**src/rtl/lsu_pkg.sv**
```systemverilog
// lsu_pkg: shared encodings, request record and address helpers for the m_lsu load/store unit.
package lsu_pkg;
   localparam int DMEM_BYTES_DEF = 32768;
   typedef enum logic [1:0] {SZ_B = 2'b00, SZ_H = 2'b01, SZ_W = 2'b10, SZ_X = 2'b11} size_e;
   typedef enum logic [1:0] {IDLE, ISSUE, WAIT, RESP} state_e;
   typedef struct packed {
      logic        we;
      logic [31:0] addr;
      logic [31:0] wdata;
      size_e       size;
      logic        uns;
   } req_t;
   function automatic logic misaligned(input size_e s, input logic [1:0] a);
      return (s == SZ_H && a[0]) || (s == SZ_W && a != 2'b00);
   endfunction
   function automatic logic [31:0] fix_addr(input size_e s, input logic [31:0] addr);
      return s == SZ_H ? {addr[31:1], 1'b0} : s == SZ_W ? {addr[31:2], 2'b00} : addr;
   endfunction
endpackage

```
**src/rtl/m_lsu_align.sv**
```systemverilog
// m_lsu_align: store strobe/lane replication and load shift/extension for one access.
module m_lsu_align
   import lsu_pkg::*;
(
   input  size_e       size_i,
   input  logic [1:0]  a_i,
   input  logic        uns_i,
   input  logic [31:0] wdata_i,
   input  logic [31:0] rdata_i,
   output logic [3:0]  wstrb_o,
   output logic [31:0] wdata_o,
   output logic [31:0] ldata_o
);
   logic [31:0] sh;
   always_comb begin
      sh      = rdata_i >> {a_i, 3'b000};
      wstrb_o = size_i == SZ_B ? 4'b0001 << a_i : size_i == SZ_H ? 4'b0011 << a_i :
                size_i == SZ_W ? 4'b1111 : 4'b0000;
      wdata_o = size_i == SZ_B ? {4{wdata_i[7:0]}} : size_i == SZ_H ? {2{wdata_i[15:0]}} : wdata_i;
      ldata_o = size_i == SZ_B ? {{24{~uns_i & sh[7]}}, sh[7:0]} :
                size_i == SZ_H ? {{16{~uns_i & sh[15]}}, sh[15:0]} : sh;
   end
endmodule

```
**src/rtl/m_lsu.sv**
```systemverilog
// m_lsu: single-outstanding load/store unit between a valid/ready request port and a 32-bit dmem.
// Define LSU_ALIGN_CHECK_EN to reject misaligned accesses instead of forcing alignment.
module m_lsu
   import lsu_pkg::*;
#(
   parameter int DMEM_BYTES = DMEM_BYTES_DEF
) (
   input  logic        clk_i,
   input  logic        rst_i,
   input  logic        req_valid_i,
   output logic        req_ready_o,
   input  logic        req_we_i,
   input  logic [31:0] req_addr_i,
   input  logic [31:0] req_wdata_i,
   input  logic [1:0]  req_size_i,
   input  logic        req_unsigned_i,
   output logic        rsp_valid_o,
   input  logic        rsp_ready_i,
   output logic [31:0] rsp_rdata_o,
   output logic        rsp_err_o,
   output logic        re_o,
   output logic        we_o,
   output logic [31:0] addr_o,
   output logic [31:0] wdata_o,
   output logic [3:0]  wstrb_o,
   input  logic [31:0] rdata_i
);
   state_e      state_q, state_d;
   req_t        req_q, req_d;
   logic [31:0] rdata_q, rdata_d, eff_addr, wrep, ldata;
   logic        err_q, err_d, req_err, issue;
   logic [3:0]  strb;
   size_e       req_size;
   assign req_size = size_e'(req_size_i);
`ifdef LSU_ALIGN_CHECK_EN
   assign req_err  = req_size == SZ_X || req_addr_i >= 32'(DMEM_BYTES) || misaligned(req_size, req_addr_i[1:0]);
   assign eff_addr = req_addr_i;
`else
   assign req_err  = req_size == SZ_X || req_addr_i >= 32'(DMEM_BYTES);
   assign eff_addr = fix_addr(req_size, req_addr_i);
`endif
   m_lsu_align u_align (
      .size_i  (req_q.size),
      .a_i     (req_q.addr[1:0]),
      .uns_i   (req_q.uns),
      .wdata_i (req_q.wdata),
      .rdata_i (rdata_i),
      .wstrb_o (strb),
      .wdata_o (wrep),
      .ldata_o (ldata)
   );
   always_comb begin
      state_d = state_q;
      req_d   = req_q;
      rdata_d = rdata_q;
      err_d   = err_q;
      case (state_q)
         IDLE: if (req_valid_i) begin
            req_d   = '{we: req_we_i, addr: eff_addr, wdata: req_wdata_i, size: req_size, uns: req_unsigned_i};
            rdata_d = '0;
            err_d   = req_err;
            state_d = req_err ? RESP : ISSUE;
         end
         ISSUE: state_d = req_q.we ? RESP : WAIT;
         WAIT: begin
            rdata_d = ldata;
            state_d = RESP;
         end
         RESP: state_d = rsp_ready_i ? IDLE : RESP;
      endcase
   end
   always_ff @(posedge clk_i) begin
      if (rst_i) begin
         state_q <= IDLE;
         req_q   <= '0;
         rdata_q <= '0;
         err_q   <= 1'b0;
      end else begin
         state_q <= state_d;
         req_q   <= req_d;
         rdata_q <= rdata_d;
         err_q   <= err_d;
      end
   end
   // dmem enables drop immediately on reset so an interrupted ISSUE never writes
   assign issue       = state_q == ISSUE;
   assign re_o        = issue && !req_q.we && !rst_i;
   assign we_o        = issue && req_q.we && !rst_i;
   assign addr_o      = {req_q.addr[31:2], 2'b00};
   assign wdata_o     = wrep;
   assign wstrb_o     = issue ? strb : 4'b0000;
   assign req_ready_o = state_q == IDLE;
   assign rsp_valid_o = state_q == RESP;
   assign rsp_rdata_o = rdata_q;
   assign rsp_err_o   = err_q;
endmodule

```
**config.mk**
```make
export PLATFORM = ihp-sg13g2
export DESIGN_NAME = m_lsu
export DESIGN_NICKNAME = d
export VERILOG_FILES = /design/src/rtl/lsu_pkg.sv /design/src/rtl/m_lsu_align.sv /design/src/rtl/m_lsu.sv
export SDC_FILE = /design/constraint.sdc
export NUM_CORES = 1
export LEC_CHECK = 0
export BUFFER_PORTS_ARGS = -buffer_cell sg13g2_buf_4
export CAP_MARGIN = 20
export CORE_MARGIN = 20
export CORE_UTILIZATION = 52
export CTS_CLUSTER_SIZE = 4
export DETAILED_ROUTE_END_ITERATION = 10
export GPL_ROUTABILITY_DRIVEN = 0
export PLACE_DENSITY = 0.93
export SLEW_MARGIN = 25
export SYNTH_ARGS = -nofsm -noshare
export SYNTH_HDL_FRONTEND = slang
export SYNTH_HIERARCHICAL = 1
export SYNTH_SLANG_ARGS = --single-unit
```
**constraint.sdc**
```tcl
create_clock -name clk_i -period 1.8 [get_ports clk_i]
set_input_delay 0.09 -clock clk_i [delete_from_list [all_inputs] [get_ports clk_i]]
set_output_delay 0.09 -clock clk_i [all_outputs]
set_load 0.01 [all_outputs]
```
==> flow_summary.ini, run 1 <==
[synthesis]
synth_seq_area_share_pct = 49.4
synth-simple-area-share_pct = 19.0
synthMuxAreaShare_pct = 6.06
synth_compound_area_share_pct = 16.5
yosysUniqueCellTypes = 28
synth_xor_area_share_pct = 0
synth.avg_cell_area_um2 = 15.4
synthFlopType = dfrbpq_1
synth_area_um2 = 10200
synth_seq_cells = 103
synthCells = 663
synth_comb_area_leader = simple AND/OR/NAND/NOR gates
ys_warn_count = 4

[clock_network]
numCtsBuffers = 17
clock-sinks = 103
post-cts-setup-buffer-count = 0
cts-root-buf = buf_8
worstSkewPairLatency_ns = 0.29
cts_tree = done
clockBufferDepth = 2
clkTransAtPathRegs_ns = 0.03
htreeDepth = 4

[sta]
relSlewSlack_pct = 81.3
setup_viol_count_final = 0
fmax_mhz = 666
finalMaxSlewViolations = 0
finalHoldViolCount = 0
setup_tns_ns = 0
rsz0062_at_grt = no
fin_ws_ns = 0.298
fin_worst_skew_ns = 0.00487
drv_fanout = 1
finalCriticalPeriod_ns = 1.50
worst_pin_slew_ns = 0.469
post-route-period-util_pct = 83.4

[cells_and_area]
multiInputGateArea_um2 = 4240
nFillCells = 691
drive_above_1_share_pct = 21.8
seqCellArea_um2 = 5050
antennaDiodeCount = 0
final_cells = 1046
area_growth_pct = 52.1
nets = 1143

[floorplanning]
pin_count = 209
dieArea_um2 = 32500
row_count = 36
initial_core_util_pct = 53.7
taps = 0
die_x_um = 180
die_y_um = 180
coreArea_um2 = 19000

[drt]
dr_total_vias = 6189
dr.pass1.iters = 5
wl_per_cell_um = 29.6
drt_wl_total_um = 30900
post-route-drc-count = 0
drtAntennaViolNets = 0
drt_iter0_markers = 439
via_per_inst = 5.92

[place]
placedCellCount = 950
preCtsSetupSlack_ns = 0.460
io_buffers = 206
dp.final_hpwl_um = 21800

[grt]
grt_pass1_wl_um = 46300
track_usage_pct = 12.6
first_global_vias = 6057
grt_max_degree = 17
antenna_found_initial = 0
gr-total-overflow = 0

[critical_path]
reg2reg_from = req_q[35]$_SDFFE_PP0P_
path_max_fanout = 8
crit_type = flop to output port
start_kind = flop
worstPathCellList = buf_1 -> buf_1 -> buf_1 -> a21oi_1 -> o21ai_1 -> buf_4
worstPathArrival_ns = 1.41
cpMostUsedCell = buf_1
cp-end-kind = output port
cp_slowest_cell = dfrbpq_1
startpoint = req_q[1]$_SDFFE_PP0P_
cp_data_required_time_ns = 1.71
cpPeakStageDelay_ns = 0.24

[pwr]
peakVddDrop_v = 0.00792
p_leak_nw = 370
finalPower_w = 0.00642
powerDensity_nw_per_um2 = 413

[hold_path]
hp-class = primary input to flop
hold_start = rst_i

[run]
drv_cap = 0

[run_status]
failed_checks = fanout limit
status = finished with violations
==> state kept, by name, summed over array words and instances, names as in the netlist <==
| name | count |
|---|---|
| addr_o | 30 |
| rsp_err_o | 1 |
| rsp_rdata_o | 32 |
| req_q | 38 |
| state_q | 2 |
==> report_power, final <==
| group | internal, W | total, W | switching, W |
|---|---|---|---|
| combinational | 0.000508 | 0.00101 | 0.000497 |
| sequential | 0.00328 | 0.00335 | 0.0000719 |
| clock | 0.00134 | 0.00206 | 0.000714 |
==> what timing repair did <==
item,in CTS,in global routing
setup endpoints to repair,0,0
endpoints found under the hold margin,70,1
hold buffers,69,1
resized for setup,0,0
==> critical path: cells and delay by family (launching register included) <==
kind / cells / cell delay (ns)
AO/OA/AOI/OAI: 2 / 0.23
buffers and inverters: 4 / 0.64
flip-flops: 1 / 0.24
==> layout make-up <==
type	count	area share, %
Sequential cell	103	32.5
Timing Repair Buffer	348	30.0
Multi-Input combinational cell	458	27.3
Tie cell	105	4.90
Clock buffer	17	4.82
Clock inverter	9	0.315
Inverter	6	0.210
==> metal layers <==
layer   routed length (um)  share of wire [%]  vias up  GRT usage [%]
Metal5                   2             0.0065        -              0
Metal4                2820                9.1        2           1.37
Metal3               12000                 39      383           17.0
Metal2               16100                 52     2854           34.3
Metal1                   -                  -     2950              -
==> kinds of logic (layout without fill, tap and decap cells) <==
| family | Yosys count | after routing |
|---|---|---|
| and+or+nand+nor | 251 | 251 |
| AOI/OAI and AO/OA | 174 | 174 |
| DFF | 103 | 103 |
| buffers and inverters | 100 | 380 |
| muxes | 33 | 33 |
| other | 2 | 105 |
==> path summary, 6_finish.rpt <==
kind                                                      to  slack, ns  depth (start not counted)
worst min-delay path                   req_q[0]$_SDFFE_PP0P_       0.09                          3
worst max register to register  rsp_rdata_o[26]$_SDFFE_PP0P_       0.37                          6
worst min register to register        addr_o[8]$_SDFFE_PP0P_       0.30                          2
worst max-delay path                             wdata_o[31]       0.30                          6
==> synth_stat cells (3+ instances only) <==
cell type / count / area [um^2]
buf_2: 7 / 63.5
dfrbpq_1: 103 / 5050
nor2_2: 3 / 32.7
nand4_1: 4 / 43.5
buf_4: 8 / 116
nand2b_1: 5 / 45.4
o21ai_1: 22 / 200
nand3_1: 4 / 36.3
nor3_1: 5 / 45.4
a21o_1: 7 / 88.9
nand2_1: 162 / 1180
mux2_1: 32 / 581
and2_1: 8 / 72.6
nor4_1: 3 / 32.7
nor2_1: 39 / 283
buf_1: 74 / 537
nor2b_1: 16 / 145
a21oi_1: 103 / 934
buf_8: 3 / 70.8
inv_1: 6 / 32.7
a22oi_1: 40 / 434
==> placed cells by master (no fill, tap or decap), drive strengths merged <==
cell type	count
buf	295
nand2	162
a21oi	103
dfrbpq	103
tiehi	103
dlygate4sd3	70
nor2	42
a22oi	40
mux2	32
o21ai	22
nor2b	16
inv	15
and2	8
a21o	7
nor3	5
nand2b	5
nand3	4
nand4	4
nor4	3
a221oi	2
tielo	2
mux4	1
nand3b	1
and3	1
==> stage by stage <==
| step | cell area [um^2] | utilization [%] | hold WS [ns] |
|---|---|---|---|
| 3_3_place_gp | 13600 | 71.6 | 0.258 |
| 5_1_grt | 15500 | 81.8 | 0.0923 |
| 3_5_place_dp | 13600 | 71.6 | 0.260 |
| 2_1_floorplan | 11000 | - | 0.176 |
| 4_1_cts | 15500 | 81.7 | 0.00288 |
| 6_report | 15500 | 81.8 | 0.0950 |
(Power assumes the default switching activity.)
==> run 2, diff against run 1 <==
--- a/config.mk
+++ b/config.mk
@@ -8,11 +8,11 @@
 export BUFFER_PORTS_ARGS = -buffer_cell sg13g2_buf_4
 export CAP_MARGIN = 20
 export CORE_MARGIN = 20
-export CORE_UTILIZATION = 52
+export CORE_UTILIZATION = 47
 export CTS_CLUSTER_SIZE = 4
 export DETAILED_ROUTE_END_ITERATION = 10
 export GPL_ROUTABILITY_DRIVEN = 0
-export PLACE_DENSITY = 0.93
+export PLACE_DENSITY = 0.89
 export SLEW_MARGIN = 25
 export SYNTH_ARGS = -nofsm -noshare
 export SYNTH_HDL_FRONTEND = slang
==> constraint.sdc (replaced) <==
create_clock -name clk_i -period 1.3 [get_ports clk_i]
set_input_delay 0.065 -clock clk_i [delete_from_list [all_inputs] [get_ports clk_i]]
set_output_delay 0.065 -clock clk_i [all_outputs]
set_load 0.01 [all_outputs]
==> flow_summary.ini, run 2 (synthesis results as in run 1) <==
[critical_path]
crit_type = flop to output port
crit_family = buffers and inverters
ff2ff_setup_slack_ns = 0.09
cp_data_required_time_ns = 1.24
start_kind = flop
r2r_end = rsp_rdata_o[28]$_SDFFE_PP0P_
reg2reg_from = req_q[35]$_SDFFE_PP0P_
cp-end-kind = output port
path_max_fanout = 8
cp_slowest_cell = dfrbpq_2
worstPathCellList = buf_8 -> buf_4 -> a21oi_1 -> o21ai_1 -> buf_4
cpMostUsedCell = buf_4
cp_num_buf_inv = 3
worstPathArrival_ns = 1.20
rr_worst_depth = 7
cpPeakStageDelay_ns = 0.24

[drt]
drt_wl_total_um = 30100
drtAntennaViolNets = 0
dr_total_vias = 6064
top_layer = Metal4
dr_wl_metal3_um = 11600
drt_iter0_markers = 499
post-route-drc-count = 0
dr.pass1.iters = 4
via_per_inst = 5.72
route.metal4.wl_um = 2320
wl_metal2_um = 16300
wl_per_cell_um = 28.4

[clock_network]
cts_tree = done
numCtsBuffers = 17
htreeDepth = 4
cts-root-buf = buf_8
clock-sinks = 103
worstSkewPairLatency_ns = 0.29
clockBufferDepth = 2
clkTransAtPathRegs_ns = 0.03

[sta]
finalMaxSlewViolations = 0
worst_pin_slew_ns = 0.300
fin_worst_skew_ns = 0.00383
fin_ws_ns = 0.0379
fmax_mhz = 792
post-route-period-util_pct = 97.1
setup_viol_count_final = 0
relSlewSlack_pct = 88.0
finalHoldViolCount = 0
drv_fanout = 1
finalCriticalPeriod_ns = 1.26
whs_ns = 0.0913

[floorplanning]
coreArea_um2 = 21100
die_y_um = 187
row_count = 38
initial_core_util_pct = 48.4
die_x_um = 187
pin_count = 209
taps = 0
dieArea_um2 = 35100

[place]
io_buffers = 206
preCtsSetupSlack_ns = 0.0740
dp.final_hpwl_um = 21900

[grt]
grt_pass1_wl_um = 44500
gr-total-overflow = 0
first_global_vias = 5963
grt_max_degree = 17
antenna_found_initial = 0
track_usage_pct = 11.2

[run]
drv_cap = 0

[hold_path]
hold_start = rdata_i[30]
holdPathEnd = rsp_rdata_o[30]$_SDFFE_PP0P_
hp-class = primary input to flop
whs_path_depth = 4

[cells_and_area]
top_register = req_q
nets = 1157
area_growth_pct = 54.5
drive_above_1_share_pct = 23.7
nFillCells = 866
largest_reg_flops = 38
final_common_cell = buf_4
antennaDiodeCount = 0
final_cell_mix = buf_4, nand2_1, a21oi_1, tiehi, dfrbpq_1

[run_status]
status = finished with violations
failed_checks = fanout limit

[pwr]
peakVddDrop_v = 0.0123
p_leak_nw = 487
powerDensity_nw_per_um2 = 564
run 2: cell types whose count changed in the layout (fill, tap and decap cells not counted), moves of 2 or more:
cell	delta
nor2b_2	+2
dfrbpq_2	+4
dfrbpq_1	-4
buf_2	+5
buf_4	+6
buf_8	+4
nor2b_1	-2
run 2: power by group:
part           switching [W]  internal (W)
logic               0.000678      0.000740
registers          0.0000970       0.00455
clock network       0.000972       0.00186
run 2: worst register-to-register path, stage by stage (launching register included):
cell and delay [ns]:
dfrbpq_2 0.21, mux4_1 0.26, nand3b_1 0.08, nand3_1 0.08, buf_1 0.15, a21o_1 0.15
a22oi_1 0.10, nor2_1 0.06
run 2: what timing repair did:
| item | CTS | global route |
|---|---|---|
| pin swaps | 0 | 2 |
| endpoints found under the hold margin | 70 | 0 |
| hold buffers | 70 | 0 |
| endpoints found under the setup margin | 11 | 25 |
| setup buffers | 0 | 2 |
| resized for setup | 7 | 17 |
run 2: through the flow:
step / setup TNS, ns / cells / utilization, % / cell area [um^2] / total power [W]
finish: 0 / 1060 / 74.8 / 15800 / 0.00890
floorplan: 0 / 766 / - / 11000 / 0.00531
detailed placement: 0 / 962 / 65.1 / 13700 / 0.00590
global route: -0.0358 / 1060 / 74.8 / 15800 / 0.00916
global placement: 0 / 962 / 65.1 / 13700 / 0.00587
CTS: 0 / 1058 / 74.4 / 15700 / 0.00888
run 2: cell type report:
cell class                      instances  area, um^2  share of cell area (%)
Clock buffer                           17         749                    4.75
Clock inverter                          9        49.0                   0.310
Inverter                                6        34.5                   0.218
Multi-Input combinational cell        458        4250                    27.0
Sequential cell                       103        5050                    32.0
Tie cell                              105         762                    4.83
Timing Repair Buffer                  362        4880                    30.9
run 2: worst max-delay path by stage:
stage	start	slack [ns]	to	cells past startpoint
floorplan	req_q[35]$_SDFFE_PP0P_	0.08	rsp_rdata_o[25]$_SDFFE_PP0P_	8
global placement	req_q[36]$_SDFFE_PP0P_	0.12	rsp_rdata_o[12]$_SDFFE_PP0P_	7
detailed placement	req_q[36]$_SDFFE_PP0P_	0.07	rsp_rdata_o[12]$_SDFFE_PP0P_	7
CTS	req_q[1]$_SDFFE_PP0P_	0.006	wdata_o[31]	5
global route	req_q[1]$_SDFFE_PP0P_	-0.04	wdata_o[30]	5
finish	req_q[1]$_SDFFE_PP0P_	0.04	wdata_o[30]	5
run 2: layer usage:
layer	vias to the layer above	global-route usage [%]
Metal5	-	0
Metal4	0	1.56
Metal3	329	14.9
Metal2	2768	30.2
Metal1	2967	-
==> run 3, diff against run 2 <==
--- a/config.mk
+++ b/config.mk
@@ -7,7 +7,7 @@
 export LEC_CHECK = 0
 export BUFFER_PORTS_ARGS = -buffer_cell sg13g2_buf_4
 export CAP_MARGIN = 20
-export CORE_MARGIN = 20
+export CORE_MARGIN = 25
 export CORE_UTILIZATION = 47
 export CTS_CLUSTER_SIZE = 4
 export DETAILED_ROUTE_END_ITERATION = 10
==> flow_summary.ini, run 3 (synthesis results as in run 1) <==
[run_status]
status = finished with violations
failed_checks = fanout limit

[cells_and_area]
final_common_cell = buf_4
final_cells = 1061
nets = 1158
final_cell_mix = buf_4, nand2_1, a21oi_1, tiehi, dfrbpq_1
antennaDiodeCount = 0
top_register = req_q
final_util_pct = 74.9
largest_reg_flops = 38
area_growth_pct = 54.8
drive_above_1_share_pct = 24.2

[floorplanning]
initial_core_util_pct = 48.4
pin_count = 209
dieArea_um2 = 39000
taps = 0
coreArea_um2 = 21100
die_x_um = 197
die_y_um = 197
row_count = 38

[pwr]
clockPowerShare_pct = 31.6
p_comb_share_pct = 16.1
powerDensity_nw_per_um2 = 562
seqPwrFrac_pct = 52.2
p_switching_w = 0.00173
p_leak_nw = 482
p_int_w = 0.00716
peakVddDrop_v = 0.0123
finalPower_w = 0.00889
power_switching_share_pct = 19.4

[grt]
antenna_found_initial = 0
gr-total-overflow = 0
first_global_vias = 5983
grt_max_degree = 17
grt_pass1_wl_um = 45800
track_usage_pct = 10.6

[clock_network]
cts-root-buf = buf_8
clockBufferDepth = 2
numCtsBuffers = 17
htreeDepth = 4
clkTransAtPathRegs_ns = 0.03
worstSkewPairLatency_ns = 0.29
clock-sinks = 103
cts_tree = done

[critical_path]
start_kind = flop
worstPathCellList = buf_4 -> buf_4 -> buf_4 -> a21oi_1 -> o21ai_1 -> buf_4
crit_family = buffers and inverters
cp-end-kind = output port
worstPathArrival_ns = 1.18
cp.depth = 6
cp_slowest_cell = dfrbpq_2
cpMostUsedCell = buf_4
cp_data_required_time_ns = 1.24
cp_num_buf_inv = 4
path_max_fanout = 8
crit_type = flop to output port
ff2ff_setup_slack_ns = 0.06
rr_worst_depth = 7
cpPeakStageDelay_ns = 0.20

[drt]
post-route-drc-count = 0
drtAntennaViolNets = 0
wl_per_cell_um = 29.5
dr_total_vias = 6090
drt_iter0_markers = 445
dr.pass1.iters = 5
via_per_inst = 5.74
drt_wl_total_um = 31200

[hold_path]
whs_path_depth = 4
hp-class = primary input to flop

[place]
dp.final_hpwl_um = 22900
placedCellCount = 959
io_buffers = 206

[sta]
fin_worst_skew_ns = 0.00344
setup_tns_ns = 0
worst_pin_slew_ns = 0.312
finalHoldViolCount = 0
relSlewSlack_pct = 87.6
finalMaxSlewViolations = 0
post-route-period-util_pct = 95.8
drv_fanout = 1
finalCriticalPeriod_ns = 1.25
fmax_mhz = 803
setup_viol_count_final = 0

[run]
drv_cap = 0
run 3: cell types whose count changed in the layout (fill, tap and decap cells not counted), moves of 2 or more:
cell	before	now
buf_2	7	13
buf_4	212	214
dlygate4sd3_1	70	72
buf_1	69	61
run 3: power by group through the flow:
stage | Clock, W | Combinational (W) | Sequential, W
2_1_floorplan | 0 | 0.000657 | 0.00465
3_3_place_gp | 0 | 0.00120 | 0.00467
3_5_place_dp | 0 | 0.00122 | 0.00468
4_1_cts | 0.00283 | 0.00138 | 0.00464
5_1_grt | 0.00296 | 0.00155 | 0.00466
6_report | 0.00281 | 0.00143 | 0.00464
run 3: final cells by class:
type,instances,area [um^2]
fillers,877,5290
flip-flops and latches,103,5050
repair buffers,363,4910
multi-input cells,458,4250
tie cells,105,762
clock buffers,17,749
clock inverters,9,49.0
inverters,6,34.5
run 3: layer usage:
metal,global-route usage [%],wire length [um],vias to the layer above,share of wire (%)
Metal1,-,-,2971,-
Metal2,28.4,16500,2809,53
Metal3,14.5,12200,310,39
Metal4,1.12,2570,0,8.2
Metal5,0,0,-,0
run 3: metrics by stage:
step / worst slack, ns / instance area [um^2] / hold slack [ns]
after global routing: -0.00754 / 15800 / 0.0553
after CTS: -0.0120 / 15700 / 0.0542
after global placement: 0.0667 / 13700 / 0.231
final: 0.0543 / 15800 / 0.0806
after floorplan: 0.0779 / 11000 / 0.151
after detailed placement: 0.00952 / 13700 / 0.235
run 3: final timing paths:
| check | start | endpoint |
|---|---|---|
| max | req_q[1]$_SDFFE_PP0P_ | wdata_o[29] |
| min | rdata_i[25] | rsp_rdata_o[25]$_SDFFE_PP0P_ |
| max reg2reg | req_q[35]$_SDFFE_PP0P_ | rsp_rdata_o[17]$_SDFFE_PP0P_ |
| min reg2reg | addr_o[9]$_SDFFE_PP0P_ | addr_o[9]$_SDFFE_PP0P_ |
run 3: worst min-delay path, delay by kind of cell:
family,cells,cell delay [ns]
AO/OA/AOI/OAI,2,0.17
buffers and inverters,1,0.06
AND/OR/NAND/NOR,1,0.04
run 3: what timing repair did:
| action | 4_1_cts | 5_1_grt |
|---|---|---|
| hold buffers | 72 | 0 |
| endpoints found under the hold margin | 70 | 0 |
| cloned | 0 | 0 |
| resized for setup | 12 | 13 |
| endpoints found under the setup margin | 16 | 33 |
| setup buffers | 0 | 5 |
| pin swaps | 0 | 4 |
